### src/rtl/lagd_spi_host_master.sv
// SPI host (mode 0, single lane, MSB first) that turns single-word read/write requests into SPI frames.
// Define LAGD_SPI_HOST_STATUS_EN to append an 8-bit status read to write frames and drive rsp_err_o.
module lagd_spi_host_master #(
    parameter int ClkDiv      = 4,
    parameter int AddrWidth   = 32,
    parameter int DataWidth   = 32,
    parameter int DummyCycles = 8
) (
    input  logic                 clk_i,
    input  logic                 rst_ni,
    input  logic                 req_valid_i,
    output logic                 req_ready_o,
    input  logic                 req_write_i,
    input  logic [AddrWidth-1:0] req_addr_i,
    input  logic [DataWidth-1:0] req_wdata_i,
    output logic                 rsp_valid_o,
    input  logic                 rsp_ready_i,
    output logic [DataWidth-1:0] rsp_rdata_o,
    output logic                 rsp_err_o,
    output logic                 busy_o,
    output logic                 spi_sck_o,
    output logic                 spi_csn_o,
    output logic                 spi_sdo_o,
    input  logic                 spi_sdi_i
);
    localparam int TxW     = (AddrWidth > DataWidth) ? ((AddrWidth > 8) ? AddrWidth : 8)
                                                     : ((DataWidth > 8) ? DataWidth : 8);
    localparam int MaxBits = (DummyCycles > TxW) ? DummyCycles : TxW;
    localparam int CntW    = $clog2(MaxBits + 1);
    localparam int DivW    = (ClkDiv > 1) ? $clog2(ClkDiv) : 1;
    localparam logic [7:0]      CmdWrite = 8'h02;
    localparam logic [7:0]      CmdRead  = 8'h0B;
    localparam logic [DivW-1:0] DivLast  = DivW'(ClkDiv - 1);

    typedef enum logic [3:0] {
        ST_IDLE,
        ST_CS_SETUP,
        ST_CMD,
        ST_ADDR,
        ST_WDATA,
        ST_DUMMY,
        ST_RDATA,
`ifdef LAGD_SPI_HOST_STATUS_EN
        ST_STATUS,
`endif
        ST_CS_HOLD,
        ST_RESP
    } state_t;

    state_t               r_state, w_state_next, w_follow;
    logic [DivW-1:0]      r_div, w_div_next;
    logic                 r_high, w_high_next;
    logic [CntW-1:0]      r_bits, w_bits_next;
    logic [TxW-1:0]       r_tx, w_tx_next;
    logic [DataWidth-1:0] r_rx, w_rx_next;
    logic                 r_write, w_write_next;
    logic [AddrWidth-1:0] r_addr, w_addr_next;
    logic [DataWidth-1:0] r_wdata, w_wdata_next;
    logic                 r_sck, w_sck_next;
    logic                 r_csn, w_csn_next;
    logic                 r_sdo, w_sdo_next;
    logic                 w_tick;
    logic                 w_sample;

    assign w_tick = (r_div == DivLast);
`ifdef LAGD_SPI_HOST_STATUS_EN
    assign w_sample = (r_state == ST_RDATA) || (r_state == ST_STATUS);
`else
    assign w_sample = (r_state == ST_RDATA);
`endif

    always_ff @(posedge clk_i or negedge rst_ni) begin
        if (!rst_ni) begin
            r_state <= ST_IDLE;
            r_div   <= '0;
            r_high  <= 1'b0;
            r_bits  <= '0;
            r_tx    <= '0;
            r_rx    <= '0;
            r_write <= 1'b0;
            r_addr  <= '0;
            r_wdata <= '0;
            r_sck   <= 1'b0;
            r_csn   <= 1'b1;
            r_sdo   <= 1'b0;
        end else begin
            r_state <= w_state_next;
            r_div   <= w_div_next;
            r_high  <= w_high_next;
            r_bits  <= w_bits_next;
            r_tx    <= w_tx_next;
            r_rx    <= w_rx_next;
            r_write <= w_write_next;
            r_addr  <= w_addr_next;
            r_wdata <= w_wdata_next;
            r_sck   <= w_sck_next;
            r_csn   <= w_csn_next;
            r_sdo   <= w_sdo_next;
        end
    end

    always_comb begin
        w_state_next = r_state;
        w_high_next  = r_high;
        w_bits_next  = r_bits;
        w_tx_next    = r_tx;
        w_rx_next    = r_rx;
        w_write_next = r_write;
        w_addr_next  = r_addr;
        w_wdata_next = r_wdata;
        w_sck_next   = r_sck;
        w_csn_next   = r_csn;
        w_sdo_next   = r_sdo;
        w_div_next   = w_tick ? '0 : r_div + DivW'(1);

        // Which shift state follows the current one once its last bit falls.
        w_follow = ST_CS_HOLD;
        case (r_state)
            ST_CMD:   w_follow = ST_ADDR;
            ST_ADDR:  w_follow = r_write ? ST_WDATA : ((DummyCycles > 0) ? ST_DUMMY : ST_RDATA);
            ST_DUMMY: w_follow = ST_RDATA;
`ifdef LAGD_SPI_HOST_STATUS_EN
            ST_WDATA: w_follow = ST_STATUS;
`endif
            default:  w_follow = ST_CS_HOLD;
        endcase

        case (r_state)
            ST_IDLE: begin
                w_div_next = '0;
                if (req_valid_i) begin
                    w_state_next = ST_CS_SETUP;
                    w_write_next = req_write_i;
                    w_addr_next  = req_addr_i;
                    w_wdata_next = req_wdata_i;
                    w_csn_next   = 1'b0;
                    w_high_next  = 1'b0;
                    w_bits_next  = CntW'(8);
                    w_rx_next    = '0;
                    w_tx_next    = TxW'(req_write_i ? CmdWrite : CmdRead) << (TxW - 8);
                    w_sdo_next   = req_write_i ? CmdWrite[7] : CmdRead[7];
                end
            end
            ST_CS_SETUP: begin
                if (w_tick) begin
                    w_state_next = ST_CMD;
                    w_sck_next   = 1'b1;
                    w_high_next  = 1'b1;
                end
            end
            ST_CS_HOLD: begin
                // First half covers the low phase of the final bit, second half is the CSN hold.
                if (w_tick) begin
                    if (r_high) begin
                        w_state_next = ST_RESP;
                        w_csn_next   = 1'b1;
                        w_high_next  = 1'b0;
                    end else begin
                        w_high_next = 1'b1;
                    end
                end
            end
            ST_RESP: begin
                w_div_next = '0;
                if (rsp_ready_i) begin
                    w_state_next = ST_IDLE;
                end
            end
            default: begin
                if (w_tick) begin
                    if (r_high) begin
                        w_sck_next  = 1'b0;
                        w_high_next = 1'b0;
                        if (r_bits == CntW'(1)) begin
                            w_state_next = w_follow;
                            w_tx_next    = '0;
                            w_sdo_next   = 1'b0;
                            case (w_follow)
                                ST_ADDR: begin
                                    w_bits_next = CntW'(AddrWidth);
                                    w_tx_next   = TxW'(r_addr) << (TxW - AddrWidth);
                                    w_sdo_next  = r_addr[AddrWidth-1];
                                end
                                ST_WDATA: begin
                                    w_bits_next = CntW'(DataWidth);
                                    w_tx_next   = TxW'(r_wdata) << (TxW - DataWidth);
                                    w_sdo_next  = r_wdata[DataWidth-1];
                                end
                                ST_DUMMY: w_bits_next = CntW'(DummyCycles);
                                ST_RDATA: w_bits_next = CntW'(DataWidth);
`ifdef LAGD_SPI_HOST_STATUS_EN
                                ST_STATUS: w_bits_next = CntW'(8);
`endif
                                default:  w_bits_next = '0;
                            endcase
                        end else begin
                            w_bits_next = r_bits - CntW'(1);
                            w_tx_next   = r_tx << 1;
                            w_sdo_next  = r_tx[TxW-2];
                        end
                    end else begin
                        w_sck_next  = 1'b1;
                        w_high_next = 1'b1;
                        if (w_sample) begin
                            w_rx_next = {r_rx[DataWidth-2:0], spi_sdi_i};
                        end
                    end
                end
            end
        endcase
    end

    assign req_ready_o = (r_state == ST_IDLE);
    assign busy_o      = (r_state != ST_IDLE);
    assign rsp_valid_o = (r_state == ST_RESP);
    assign rsp_rdata_o = (rsp_valid_o && !r_write) ? r_rx : '0;
`ifdef LAGD_SPI_HOST_STATUS_EN
    // On write frames the receive register only ever holds the status byte.
    assign rsp_err_o   = rsp_valid_o && r_write && (r_rx[7:0] != 8'h00);
`else
    assign rsp_err_o   = 1'b0;
`endif
    assign spi_sck_o   = r_sck;
    assign spi_csn_o   = r_csn;
    assign spi_sdo_o   = r_sdo;

endmodule
### config.mk
export PLATFORM = asap7
export DESIGN_NAME = lagd_spi_host_master
export DESIGN_NICKNAME = d
export VERILOG_FILES = /design/src/rtl/lagd_spi_host_master.sv
export SDC_FILE = /design/constraint.sdc
export NUM_CORES = 1
export LEC_CHECK = 0
export BUFFER_PORTS_ARGS = -buffer_cell BUFx2_ASAP7_75t_R
export CORE_AREA = 1 1 17.3 17.5
export CORNER = BC
export CTS_CLUSTER_DIAMETER = 30
export DETAILED_ROUTE_END_ITERATION = 10
export DIE_AREA = 0 0 18.3 18.5
export HOLD_SLACK_MARGIN = 2.0
export PLACE_DENSITY = 0.59
export SETUP_SLACK_MARGIN = 15.0
export SYNTH_ARGS = -nofsm -noshare
export SYNTH_HDL_FRONTEND = slang
export SYNTH_SLANG_ARGS = --single-unit
### constraint.sdc
# times in ps, capacitances in fF
create_clock -name clk_i -period 405 [get_ports clk_i]
set_input_delay 0 -clock clk_i [delete_from_list [all_inputs] [get_ports clk_i]]
set_output_delay 0 -clock clk_i [all_outputs]
set_load 1 [all_outputs]
### asap7_excerpts/config.mk
# Excerpt of asap7/config.mk
# The design's config.mk overrides what is set with ?=.
export DONT_USE_CELLS          = *x1p*_ASAP7* *xp*_ASAP7*
export DONT_USE_CELLS          += SDF* ICG*
export IO_PLACER_H             ?= M4
export IO_PLACER_V             ?= M5
export PLACE_DENSITY ?= 0.60
export MIN_ROUTING_LAYER       ?= M2
export MIN_CLK_ROUTING_LAYER   ?= M4
export MAX_ROUTING_LAYER       ?= M7
### asap7_excerpts/tech.lef
# Excerpt of asap7/lef/asap7_tech_1x_201209.lef
LAYER M2
  TYPE ROUTING ;
  DIRECTION HORIZONTAL ;
  WIDTH 0.018 ;
  PITCH 0.045 0.036 ;
END M2
LAYER M3
  TYPE ROUTING ;
  DIRECTION VERTICAL ;
  PITCH 0.036 ;
  WIDTH 0.018 ;
END M3
LAYER M4
  TYPE ROUTING ;
  DIRECTION HORIZONTAL ;
  PITCH 0.048 ;
  WIDTH 0.024 ;
END M4
LAYER M5
  TYPE ROUTING ;
  DIRECTION VERTICAL ;
  PITCH 0.048 ;
  WIDTH 0.024 ;
END M5
LAYER M6
  TYPE ROUTING ;
  DIRECTION HORIZONTAL ;
  PITCH 0.064 ;
  WIDTH 0.032 ;
END M6
LAYER M7
  TYPE ROUTING ;
  DIRECTION VERTICAL ;
  PITCH 0.064 ;
  WIDTH 0.032 ;
  TYPE ROUTING ;
  DIRECTION VERTICAL ;
END M7
# Excerpt of asap7/lef/asap7sc7p5t_28_R_1x_220121a.lef
SITE asap7sc7p5t
  CLASS CORE ;
  SIZE 0.054 BY 0.270 ;
END asap7sc7p5t
### asap7_excerpts/setRC.tcl
# Excerpt of asap7/setRC.tcl
# Resistance in kohm and capacitance in fF, per um of wire. Final timing uses extracted values instead.
set_layer_rc -layer M2 -resistance 4.62311E-02 -capacitance 1.84542E-01
set_layer_rc -layer M3 -resistance 3.63251E-02 -capacitance 1.53955E-01
set_layer_rc -layer M4 -resistance 2.03083E-02 -capacitance 1.89434E-01
set_layer_rc -layer M5 -resistance 1.93005E-02 -capacitance 1.71593E-01
set_layer_rc -layer M6 -resistance 1.18619E-02 -capacitance 1.76146E-01
set_layer_rc -layer M7 -resistance 1.25311E-02 -capacitance 1.47030E-01
set_wire_rc -signal -resistance 3.23151E-02 -capacitance 1.73323E-01
set_wire_rc -clock -resistance 5.13971E-02 -capacitance 1.44549E-01
### asap7_excerpts/cells.lib
/* An excerpt, not the whole library; the values are those that the flow read. It holds, for a
   selection of cell families, the type with the most total area after synthesis of run 1. It also
   covers part of the worst setup path after synthesis of run 1. Some of that path's arcs have their
   delay table, with only the index points near the path's slews and loads. Of an arc's conditions,
   only those that set its delay on the path are kept. Units and nominal conditions, the same in
   each file, are given once. Other cells, attributes and tables are omitted. */
/* asap7/lib/NLDM/asap7sc7p5t_AO_RVT_FF_nldm_211120.lib.gz */
library (asap7sc7p5t_AO_RVT_FF_nldm_211120) {
  delay_model : table_lookup;
  capacitive_load_unit (1,ff);
  leakage_power_unit : "1pW";
  time_unit : "1ps";
  voltage_unit : "1V";
  nom_temperature : 0;
  nom_voltage : 0.77;
  operating_conditions (PVT_0P77V_0C) {
    process : 1;
    temperature : 0;
    voltage : 0.77;
  }
  lu_table_template (delay_template_7x7_x1) {
    variable_1 : input_net_transition;
    variable_2 : total_output_net_capacitance;
  }
  cell (AO21x1_ASAP7_75t_R) {
    area : 0.08748;
    leakage_power () {
      value : 82.0151;
    }
    pin (Y) {
      direction : output;
      function : "(A1 * A2) + (B)";
      max_capacitance : 46.08;
    }
    pin (A1) {
      direction : input;
      capacitance : 0.620008;
    }
    pin (A2) {
      direction : input;
      capacitance : 0.634173;
    }
    pin (B) {
      direction : input;
      capacitance : 0.634463;
    }
  }
  cell (AO21x2_ASAP7_75t_R) {
    area : 0.10206;
    pin (Y) {
      direction : output;
      function : "(A1 * A2) + (B)";
      max_capacitance : 92.16;
      timing () {
        related_pin : "B";
        timing_sense : positive_unate;
        timing_type : combinational;
        when : "(!A1 * A2)";
        cell_rise (delay_template_7x7_x1) {
          index_1 ("5, 10, 20");
          index_2 ("2.88, 5.76, 11.52");
          values ( \
            "14.0856, 18.1421, 25.875", \
            "15.6574, 19.7166, 27.4601", \
            "18.2653, 22.3374, 30.0745" \
          );
        }
      }
    }
    pin (A1) {
      direction : input;
      capacitance : 0.619635;
    }
    pin (A2) {
      direction : input;
      capacitance : 0.635558;
    }
    pin (B) {
      direction : input;
      capacitance : 0.635811;
    }
  }
}
/* asap7/lib/NLDM/asap7sc7p5t_INVBUF_RVT_FF_nldm_220122.lib.gz */
library (asap7sc7p5t_INVBUF_RVT_FF_nldm_211120) {
  lu_table_template (delay_template_7x7_x1) {
    variable_1 : input_net_transition;
    variable_2 : total_output_net_capacitance;
  }
  cell (BUFx6f_ASAP7_75t_R) {
    area : 0.1458;
    pin (Y) {
      direction : output;
      function : "A";
      max_capacitance : 184.32;
      timing () {
        related_pin : "A";
        timing_sense : positive_unate;
        timing_type : combinational;
        cell_fall (delay_template_7x7_x1) {
          index_1 ("10, 20, 40");
          index_2 ("5.76, 11.52, 23.04");
          values ( \
            "14.9841, 17.745, 22.5971", \
            "18.0847, 20.795, 25.6444", \
            "22.59, 25.426, 30.38" \
          );
        }
      }
    }
    pin (A) {
      direction : input;
      capacitance : 1.33316;
    }
  }
  cell (INVx1_ASAP7_75t_R) {
    area : 0.04374;
    leakage_power () {
      value : 32.6162;
    }
    pin (Y) {
      direction : output;
      function : "!A";
      max_capacitance : 46.08;
    }
    pin (A) {
      direction : input;
      capacitance : 0.683716;
    }
  }
  cell (INVx5_ASAP7_75t_R) {
    area : 0.10206;
    pin (Y) {
      direction : output;
      function : "!A";
      max_capacitance : 184.32;
      timing () {
        related_pin : "A";
        timing_sense : negative_unate;
        timing_type : combinational;
        cell_rise (delay_template_7x7_x1) {
          index_1 ("10, 20, 40");
          index_2 ("2.88, 5.76, 11.52, 23.04");
          values ( \
            "5.95016, 7.91316, 11.0604, 17.2807", \
            "7.76345, 10.3755, 14.3689, 20.7439", \
            "10.2751, 13.7184, 19.1328, 27.262" \
          );
        }
      }
    }
    pin (A) {
      direction : input;
      capacitance : 3.22842;
    }
  }
}
/* asap7/lib/NLDM/asap7sc7p5t_OA_RVT_FF_nldm_211120.lib.gz */
library (asap7sc7p5t_OA_RVT_FF_nldm_211120) {
  lu_table_template (delay_template_7x7_x1) {
    variable_1 : input_net_transition;
    variable_2 : total_output_net_capacitance;
  }
  cell (OAI21x1_ASAP7_75t_R) {
    area : 0.11664;
    pin (Y) {
      direction : output;
      function : "(!A1 * !A2) + (!B)";
      max_capacitance : 46.08;
      timing () {
        related_pin : "B";
        timing_sense : negative_unate;
        timing_type : combinational;
        when : "(!A1 * A2)";
        cell_rise (delay_template_7x7_x1) {
          index_1 ("5, 10, 20");
          index_2 ("0.72, 1.44");
          values ( \
            "4.5153, 5.54415", \
            "5.77036, 7.0775", \
            "7.50921, 9.28714" \
          );
        }
      }
    }
    pin (A1) {
      direction : input;
      capacitance : 1.23921;
    }
    pin (A2) {
      direction : input;
      capacitance : 1.07892;
    }
    pin (B) {
      direction : input;
      capacitance : 1.37889;
    }
  }
}
/* asap7/lib/NLDM/asap7sc7p5t_SIMPLE_RVT_FF_nldm_211120.lib.gz */
library (asap7sc7p5t_SIMPLE_RVT_FF_nldm_250407) {
  lu_table_template (delay_template_7x7) {
    variable_1 : input_net_transition;
    variable_2 : total_output_net_capacitance;
  }
  cell (AND2x4_ASAP7_75t_R) {
    area : 0.1458;
    pin (Y) {
      direction : output;
      function : "(A * B)";
      max_capacitance : 184.32;
      timing () {
        related_pin : "B";
        timing_sense : positive_unate;
        timing_type : combinational;
        cell_rise (delay_template_7x7) {
          index_1 ("5, 10, 20");
          index_2 ("5.76, 11.52, 23.04");
          values ( \
            "16.5452, 20.8609, 28.7808", \
            "17.9984, 22.314, 30.2444", \
            "20.5913, 24.9055, 32.8447" \
          );
        }
      }
    }
    pin (A) {
      direction : input;
      capacitance : 1.12829;
    }
    pin (B) {
      direction : input;
      capacitance : 1.0873;
    }
  }
  cell (AND3x1_ASAP7_75t_R) {
    area : 0.08748;
    cell_leakage_power : 64.4823;
    leakage_power () {
      value : 64.4823;
    }
    pin (Y) {
      direction : output;
      function : "(A * B * C)";
      max_capacitance : 46.08;
    }
    pin (A) {
      direction : input;
      capacitance : 0.653322;
    }
    pin (B) {
      direction : input;
      capacitance : 0.612447;
    }
    pin (C) {
      direction : input;
      capacitance : 0.645417;
    }
  }
}
/* asap7/lib/NLDM/asap7sc7p5t_SEQ_RVT_FF_nldm_220123.lib */
library (asap7sc7p5t_SEQ_RVT_FF_nldm_220123) {
  cell (DFFASRHQNx1_ASAP7_75t_R) {
    area : 0.37908;
    leakage_power () {
      value : 190.671;
    }
    pin (QN) {
      direction : output;
      function : "IQN";
      max_capacitance : 46.08;
    }
    pin (CLK) {
      direction : input;
      capacitance : 0.503152;
    }
    pin (D) {
      direction : input;
      capacitance : 0.623429;
    }
    pin (RESETN) {
      direction : input;
      capacitance : 0.802909;
    }
    pin (SETN) {
      direction : input;
      capacitance : 1.16446;
    }
    ff (IQN,IQNN) {
      clear : "!SETN";
      clocked_on : "CLK";
      next_state : "!D";
      preset : "!RESETN";
    }
  }
}
; ---- The excerpt's cells in the synthesized netlist of run 1
[synth_cells_by_type]
columns = cell, count, total_area_um2
row1 = DFFASRHQNx1, 144, 54.588
row2 = AO21x1, 78, 6.823
row3 = AND3x1, 70, 6.124
row4 = INVx1, 110, 4.811
row5 = OAI21x1, 35, 4.082
row6 = BUFx6f, 5, 0.729
row7 = AND2x4, 1, 0.146
row8 = AO21x2, 1, 0.102
row9 = INVx5, 1, 0.102
row10 = types not in the excerpt (24), 277, 27.454
row11 = all cells, 722, 104.961

; ---- Cell delays on the worst setup path before layout of run 1
; OpenSTA, ideal clock, no wires.
[synth_path_start]
path_kind = flip-flop to flip-flop
launch_clock_arrival_ps = 0.0
[synth_path_arcs]
columns = cell, arc, edge_in_out, input_slew_ps, fanout, load_fF, cell_delay_ps, out_arrival_ps
row1 = DFFASRHQNx1, CLK to QN, rise to rise, 0.0, 1, 1.33, 38.4, 38.4
row2 = BUFx6f, A to Y, rise to rise, 17.7, 10, 8.39, 17.7, 56.2
row3 = NAND2x2, A to Y, rise to fall, 12.0, 4, 2.55, 8.0, 64.2
row4 = OR3x1, C to Y, fall to fall, 14.6, 1, 1.33, 23.6, 87.8
row5 = BUFx6f, A to Y, fall to fall, 11.8, 9, 9.02, 17.1, 104.9
row6 = INVx5, A to Y, fall to rise, 11.1, 9, 6.20, 8.4, 113.3
row7 = AND2x4, B to Y, rise to rise, 10.5, 8, 7.09, 19.1, 132.5
row8 = AO21x2, B to Y, rise to rise, 14.7, 4, 3.60, 17.9, 150.4
row9 = NAND2x2, A to Y, rise to fall, 15.1, 5, 3.37, 9.4, 159.8
row10 = BUFx3, A to Y, fall to fall, 12.5, 10, 6.46, 19.5, 179.2
row11 = OR3x1, C to Y, fall to fall, 13.9, 1, 1.38, 23.6, 202.9
row12 = OAI21x1, B to Y, fall to rise, 12.2, 1, 0.62, 6.0, 208.8
[synth_capture]
t_arrival_ps = 208.8
t_required_ps = 389.7
setup_slack_ps = 180.8

==> flow_metrics.py, run 1 <==
metrics = {
    "run_status": {
        "status": "finished clean",
    },
    "timing": {
        "fin_worst_skew_ps": 4.22,
        "slew_violations": 0,
        "fin_setup_tns_ps": 0,
        "min_period_ps": 350,
        "whs_ps": 4.57,
        "worst_pin_slew_ps": 197,
        "hold_violations": 0,
        "finalCritPeriodShare_pct": 86.4,
        "slew_headroom_pct": 38.5,
        "fmax_mhz": 2860,
        "grt_setup_unrepaired": "false",
        "setup_violations": 0,
    },
    "synthesis": {
        "synthArstFlopShare_pct": 100,
        "synth_seq_cells": 144,
        "synth_area_um2": 105,
        "ys_seq_area_share_pct": 52.0,
        "dominantRegCellSynth": "DFFASRHQNx1",
        "synthDistinctLibCells": 33,
        "synth_warnings": 1,
        "syn_avg_cell_area_um2": 0.145,
        "netlist_instances": 722,
    },
    "worst_setup_path": {
        "critPathLaunchType": "flop",
        "cp.arrival_ps": 350,
        "cp_max_fo": 77,
        "ff2ff_setup_slack_ps": 63,
        "crit_start": "r_state[3]",
        "cp_cell_sequence": "NAND2x2, OR3x1, INVx5, BUFx3, BUFx2",
        "r2r-end": "r_rx[0]",
        "cp-end-kind": "output port",
        "crit_slowest_cell": "DFFASRHQNx1",
        "r2r_start": "r_state[3]",
        "criticalPathCategory": "reg -> out",
        "worstPathRequired_ps": 405,
        "worstRegToRegCells": 10,
        "crit_buf_inv": 3,
        "max_stage_delay_ps": 76,
        "crit_family": "buffers and inverters",
    },
    "global_route": {
        "grt.total_usage_pct": 8.49,
        "grt_max_degree": 78,
        "grt_pass1_vias": 7946,
        "grt-ovfl-total": 0,
        "grt_pass1_wl_mm": 3.80,
    },
    "flow_run": {
        "maxCapViolCount": 0,
    },
    "power": {
        "irDropWorstVdd_mv": 3.08,
        "leakagePower_uw": 0.0807,
        "p_per_area_nw_per_um2": 6570,
    },
    "detailed_routing": {
        "via_per_inst": 6.42,
        "routedWlPerCell_um": 1.78,
        "firstDrtPassIters": 4,
        "drt_iter0_drc": 190,
        "final_antenna_net_count": 0,
        "drc_errors": 0,
        "vias": 8725,
        "wirelength_mm": 2.42,
    },
    "floorplanning": {
        "die-area_um2": 339,
        "start_util_pct": 39.9,
        "placementRows": 60,
        "io_pins": 109,
        "core_region_area_um2": 263,
        "fp.dieH_um": 18.5,
        "die_w_um": 18.3,
    },
    "clocking": {
        "cts.sinks": 144,
        "postCtsSetupBuffers": 0,
        "cts_buffers": 17,
        "cts_tree": "built",
        "clock_latency_ps": 63,
        "clk_pin_slew_ps": 14,
        "cts_root_buf": "BUFx4",
        "cts-htree-levels": 4,
        "cts_buffer_depth": 2,
    },
    "layout": {
        "drive_above_1_share_pct": 39.2,
        "antennaDiodeCount": 0,
        "instances_no_fill": 1358,
        "fillCellCount": 1414,
        "ff_latch_area_um2": 54.6,
        "nNetsFinal": 1295,
        "layout_common_cells": "BUFx2 (384), DFFASRHQNx1 (144), TIEHIx1 (144)",
        "final_area_um2": 145,
        "syn_to_final_growth_pct": 38.1,
        "multi_input_area_um2": 40.7,
        "layout_commonest_cell": "BUFx2",
    },
    "hold_path": {
        "hold_class": "in -> reg",
        "min-delay-start": "req_wdata_i[27]",
        "min_delay_path_depth": 7,
        "holdPathEnd": "r_wdata[27]",
    },
    "place": {
        "port_buffers": 107,
        "gp_congestion": 0.537,
        "place_inst": 1047,
        "hpwlAfterDp_mm": 1.40,
        "dpl_cell_area_um2": 119,
    },
}
logic make-up (layout without fill, tap and decap cells):
logic type | after synthesis | count (layout) | synth area share (%)
buf+inv | 169 | 542 | 9.14
simple gates | 205 | 205 | 17.5
compound gates | 202 | 202 | 21.2
flops | 144 | 144 | 52.0
other cells | 2 | 145 | 0.0833
synthesized netlist by cell type, types with 5 or more instances:
cell / count / share of area (%)
DFFASRHQNx1: 144 / 52
INVx1: 110 / 4.6
AO21x1: 78 / 6.5
AND3x1: 70 / 5.8
BUFx2: 47 / 3.3
OR3x1: 40 / 3.3
NOR2x1: 39 / 3.3
OAI21x1: 35 / 3.9
AO221x1: 32 / 4.4
AO32x1: 32 / 3.6
OR2x2: 27 / 2.3
NAND2x1: 9 / 0.75
AOI21x1: 8 / 0.89
OA21x2: 8 / 0.78
AND2x2: 6 / 0.50
AND4x1: 6 / 0.58
BUFx3: 6 / 0.50
BUFx6f: 5 / 0.69
metrics by stage:
| stage | power, uW | utilization, % | setup slack (ps) |
|---|---|---|---|
| 2_1_floorplan | 369 | - | 181 |
| 3_3_place_gp | 395 | 45.2 | 80.2 |
| 3_5_place_dp | 395 | 45.2 | 76.3 |
| 4_1_cts | 948 | 53.4 | 62.8 |
| 5_1_grt | 979 | 55.1 | 42.6 |
| 6_report | 952 | 55.1 | 55.2 |
repair_timing:
action | 4_1_cts | 5_1_grt
hold buffers | 220 | 59
gates resized for setup | 0 | 0
endpoints found under the hold margin | 146 | 92
registers in the layout (all words and copies together), names as in the netlist:
| signal | cells |
|---|---|
| r_rx | 32 |
| r_wdata | 32 |
| r_bits | 6 |
| r_high | 1 |
| r_write | 1 |
| r_div | 2 |
| r_state | 4 |
| r_tx | 31 |
| spi_csn_o | 1 |
| spi_sck_o | 1 |
| spi_sdo_o | 1 |
| r_addr | 32 |
worst max-delay path by stage:
stage	slack, ps	end	cells after the start
6_report	55	req_ready_o	5
2_1_floorplan	181	r_rx[10]	11
3_5_place_dp	76	r_rx[9]	8
4_1_cts	63	r_rx[0]	10
3_3_place_gp	80	r_rx[8]	8
5_1_grt	43	req_ready_o	5
layer usage:
layer	global-route usage, %	routed length (um)	up-vias	part of all wire, %
M3	17.1	1210	493	50
M6	0	0	0	0
M2	19.7	918	4811	38
M5	2.58	84	0	3.5
M1	-	-	3336	-
M4	2.34	207	85	8.5
M7	0	0	-	0
area by class of cell:
| class | instances | share of cell area (%) |
|---|---|---|
| timing repair buffer | 399 | 20.3 |
| inverter | 111 | 3.39 |
| sequential | 144 | 37.7 |
| tie | 145 | 4.37 |
| multi-input combinational | 407 | 28.1 |
| tap | 120 | 2.41 |
| clock inverter | 12 | 1.10 |
| clock buffer | 20 | 2.73 |
tightest hold or removal path: cells and delay by family:
| kind | cells | cell delay, ps |
|---|---|---|
| compound gates | 1 | 12 |
| simple gates | 1 | 10 |
| buf+inv | 5 | 59 |
power breakdown:
group / internal, uW / switching [uW]
combinational: 36.6 / 39.6
sequential: 343 / 0
clock: 293 / 240
total: 672 / 280
(Power assumes the default switching activity.)
==> inputs of run 2 (changes only) <==
Settings changed: ABC_AREA set to 1, CORE_AREA 1 1 17.3 17.5 to 1 1 18.2 18.4, DIE_AREA 0 0 18.3 18.5 to 0 0 19.2 19.4.
==> flow_metrics.py, run 2 <==
metrics = {
    "layout": {
        "top_regs": "r_addr: 32 flops, r_rx: 32 flops, r_wdata: 32 flops",
        "layout_commonest_cell": "BUFx2",
        "syn_to_final_growth_pct": 37.4,
        "drive_above_1_share_pct": 37.4,
        "layout_common_cells": "BUFx2 (432), NOR2x1 (164), DFFASRHQNx1 (144), TIEHIx1 (144), OAI21x1 (110)",
        "antennaDiodeCount": 0,
        "instances_no_fill": 1499,
        "fillCellCount": 1606,
        "nNetsFinal": 1429,
    },
    "worst_setup_path": {
        "r2r_start": "r_state[2]",
        "cp.arrival_ps": 323,
        "cp_cell_sequence": "NAND3x1, NOR2x1, NAND2x1, BUFx6f, NOR2x1, BUFx2",
        "ff2ff_setup_slack_ps": 84,
        "cp-end-kind": "output port",
        "crit_buf_inv": 2,
        "critPathLaunchType": "flop",
        "worstRegToRegCells": 7,
        "max_stage_delay_ps": 66,
        "criticalPathCategory": "reg -> out",
        "crit_cells": 6,
        "cp_max_fo": 16,
        "crit_family": "simple AND/OR/NAND/NOR gates",
        "crit_top_cell": "NOR2x1",
        "crit_start": "r_state[1]",
        "worstPathRequired_ps": 405,
        "crit_slowest_cell": "NAND2x1",
        "r2r-end": "r_rx[15]",
    },
    "detailed_routing": {
        "firstDrtPassIters": 2,
        "drt_iter0_drc": 189,
        "drc_errors": 0,
        "final_antenna_net_count": 0,
        "wirelength_mm": 2.51,
        "routedWlPerCell_um": 1.67,
        "vias": 9020,
        "via_per_inst": 6.02,
    },
    "global_route": {
        "grt.total_usage_pct": 8.00,
        "grt_max_degree": 73,
        "grt-ovfl-total": 0,
        "grt_pass1_vias": 8207,
        "grt_pass1_wl_mm": 3.91,
    },
    "floorplanning": {
        "die-area_um2": 372,
        "placementRows": 64,
        "start_util_pct": 39.2,
        "core_region_area_um2": 297,
        "fp.dieH_um": 19.4,
        "die_w_um": 19.2,
        "io_pins": 109,
    },
    "clocking": {
        "clk_pin_slew_ps": 12,
        "cts_buffers": 17,
        "cts_buffer_depth": 2,
        "cts.sinks": 144,
        "clock_latency_ps": 62,
        "cts-htree-levels": 4,
        "cts_root_buf": "BUFx4",
        "cts_tree": "built",
    },
    "synthesis": {
        "synthArstFlopShare_pct": 100,
        "netlist_instances": 804,
        "synth_area_um2": 116,
        "yosysMostFrequentCell": "NOR2x1",
        "synth_warnings": 1,
        "synth_area_leaders": "DFFASRHQNx1 (47%), NOR2x1 (12%), OAI21x1 (11%)",
        "yosysTopAreaCell": "DFFASRHQNx1",
        "synth_seq_cells": 144,
        "syn_avg_cell_area_um2": 0.145,
        "synth_top_area_share_pct": 46.9,
        "synthDistinctLibCells": 29,
        "dominantRegCellSynth": "DFFASRHQNx1",
        "yosys-top-cells-count": "NOR2x1 (164), DFFASRHQNx1 (144), OAI21x1 (110)",
        "ys_seq_area_share_pct": 46.9,
    },
    "place": {
        "hpwlAfterDp_mm": 1.52,
        "gp_congestion": 0.545,
        "place_inst": 1143,
        "port_buffers": 107,
        "place_ws_ps": 104,
    },
    "flow_run": {
        "maxCapViolCount": 0,
    },
    "timing": {
        "worst_pin_slew_ps": 187,
        "min_period_ps": 323,
        "whs_ps": 8.12,
        "hold_violations": 0,
        "slew_violations": 0,
        "slew_headroom_pct": 41.4,
        "grt_setup_unrepaired": "false",
        "fin_worst_skew_ps": 4.39,
        "finalCritPeriodShare_pct": 79.7,
        "fmax_mhz": 3100,
        "setup_violations": 0,
        "setup_ws_ps": 82.3,
        "fin_setup_tns_ps": 0,
    },
    "hold_path": {
        "min-delay-start": "req_addr_i[20]",
        "holdPathEnd": "r_addr[20]",
        "hold_class": "in -> reg",
        "min_delay_path_depth": 7,
    },
    "power": {
        "leakagePower_uw": 0.0760,
        "p_per_area_nw_per_um2": 19300,
        "irDropWorstVdd_mv": 5.25,
    },
    "run_status": {
        "status": "finished clean",
    },
}
-- run 2: cell count changes after synthesis, sizes merged, moves of 20 or more --
cell	before	now
AND3	70	16
AO21	79	99
AO221	32	0
AO32	32	1
INV	111	41
NAND2	11	110
NOR2	40	165
OAI21	35	110
OR2	28	0
OR3	40	0
-- run 2: where the power goes --
group / switching [uW] / internal, uW / total [uW]
registers: 205 / 809 / 1010
logic: 852 / 664 / 1520
clock network: 233 / 317 / 550
-- run 2: through the flow --
| step | util, % | total power, uW | area (um^2) |
|---|---|---|---|
| global placement | 44.1 | 2310 | 131 |
| floorplan | - | 2200 | 123 |
| detailed placement | 44.1 | 2320 | 131 |
| CTS | 51.7 | 3060 | 153 |
| finish | 53.8 | 3080 | 160 |
| global route | 53.8 | 3190 | 160 |
-- run 2: metal layers --
layer	track usage [%]	up-vias	wire (um)
M7	0	-	0
M6	0	0	0
M5	1.75	0	55
M4	2.43	53	186
M3	15.6	384	1230
M2	19.4	5013	1040
M1	-	3570	-
-- run 2: cell families (layout without fill, tap and decap cells) --
group | after synthesis | after routing | synth area share [%]
simple gates | 320 | 320 | 25.2
xor+xnor | 3 | 3 | 0.414
other cells | 2 | 145 | 0.0752
compound gates | 242 | 242 | 21.9
buf+inv | 93 | 517 | 5.49
flops | 144 | 144 | 46.9
-- run 2: timing repair --
action,CTS,global route
hold endpoints to repair,141,44
setup buffers,0,0
hold buffers,237,88
gates resized for setup,0,0
-- run 2: worst max-delay path by stage --
stage | end | slack [ps]
floorplan | r_tx[10] | 184
global placement | r_rx[25] | 107
detailed placement | r_rx[24] | 104
CTS | rsp_rdata_o[27] | 81
global route | rsp_rdata_o[27] | 69
finish | rsp_rdata_o[27] | 82
-- run 2: layout make-up --
| class | instances | area, um^2 | area share [%] |
|---|---|---|---|
| Timing Repair Buffer | 445 | 32.8 | 20.5 |
| Tap cell | 128 | 3.73 | 2.34 |
| Clock inverter | 9 | 0.860 | 0.538 |
| Inverter | 41 | 1.85 | 1.16 |
| Tie cell | 145 | 6.34 | 3.97 |
| Multi-Input combinational cell | 565 | 55.2 | 34.6 |
| Clock buffer | 22 | 4.37 | 2.74 |
| Sequential cell | 144 | 54.6 | 34.2 |
-- run 2: worst min-delay path: cells and delay by family --
family / cells / cell delay (ps)
buffers and inverters: 5 / 59
and+or+nand+nor: 1 / 11
AOI/OAI and AO/OA: 1 / 12
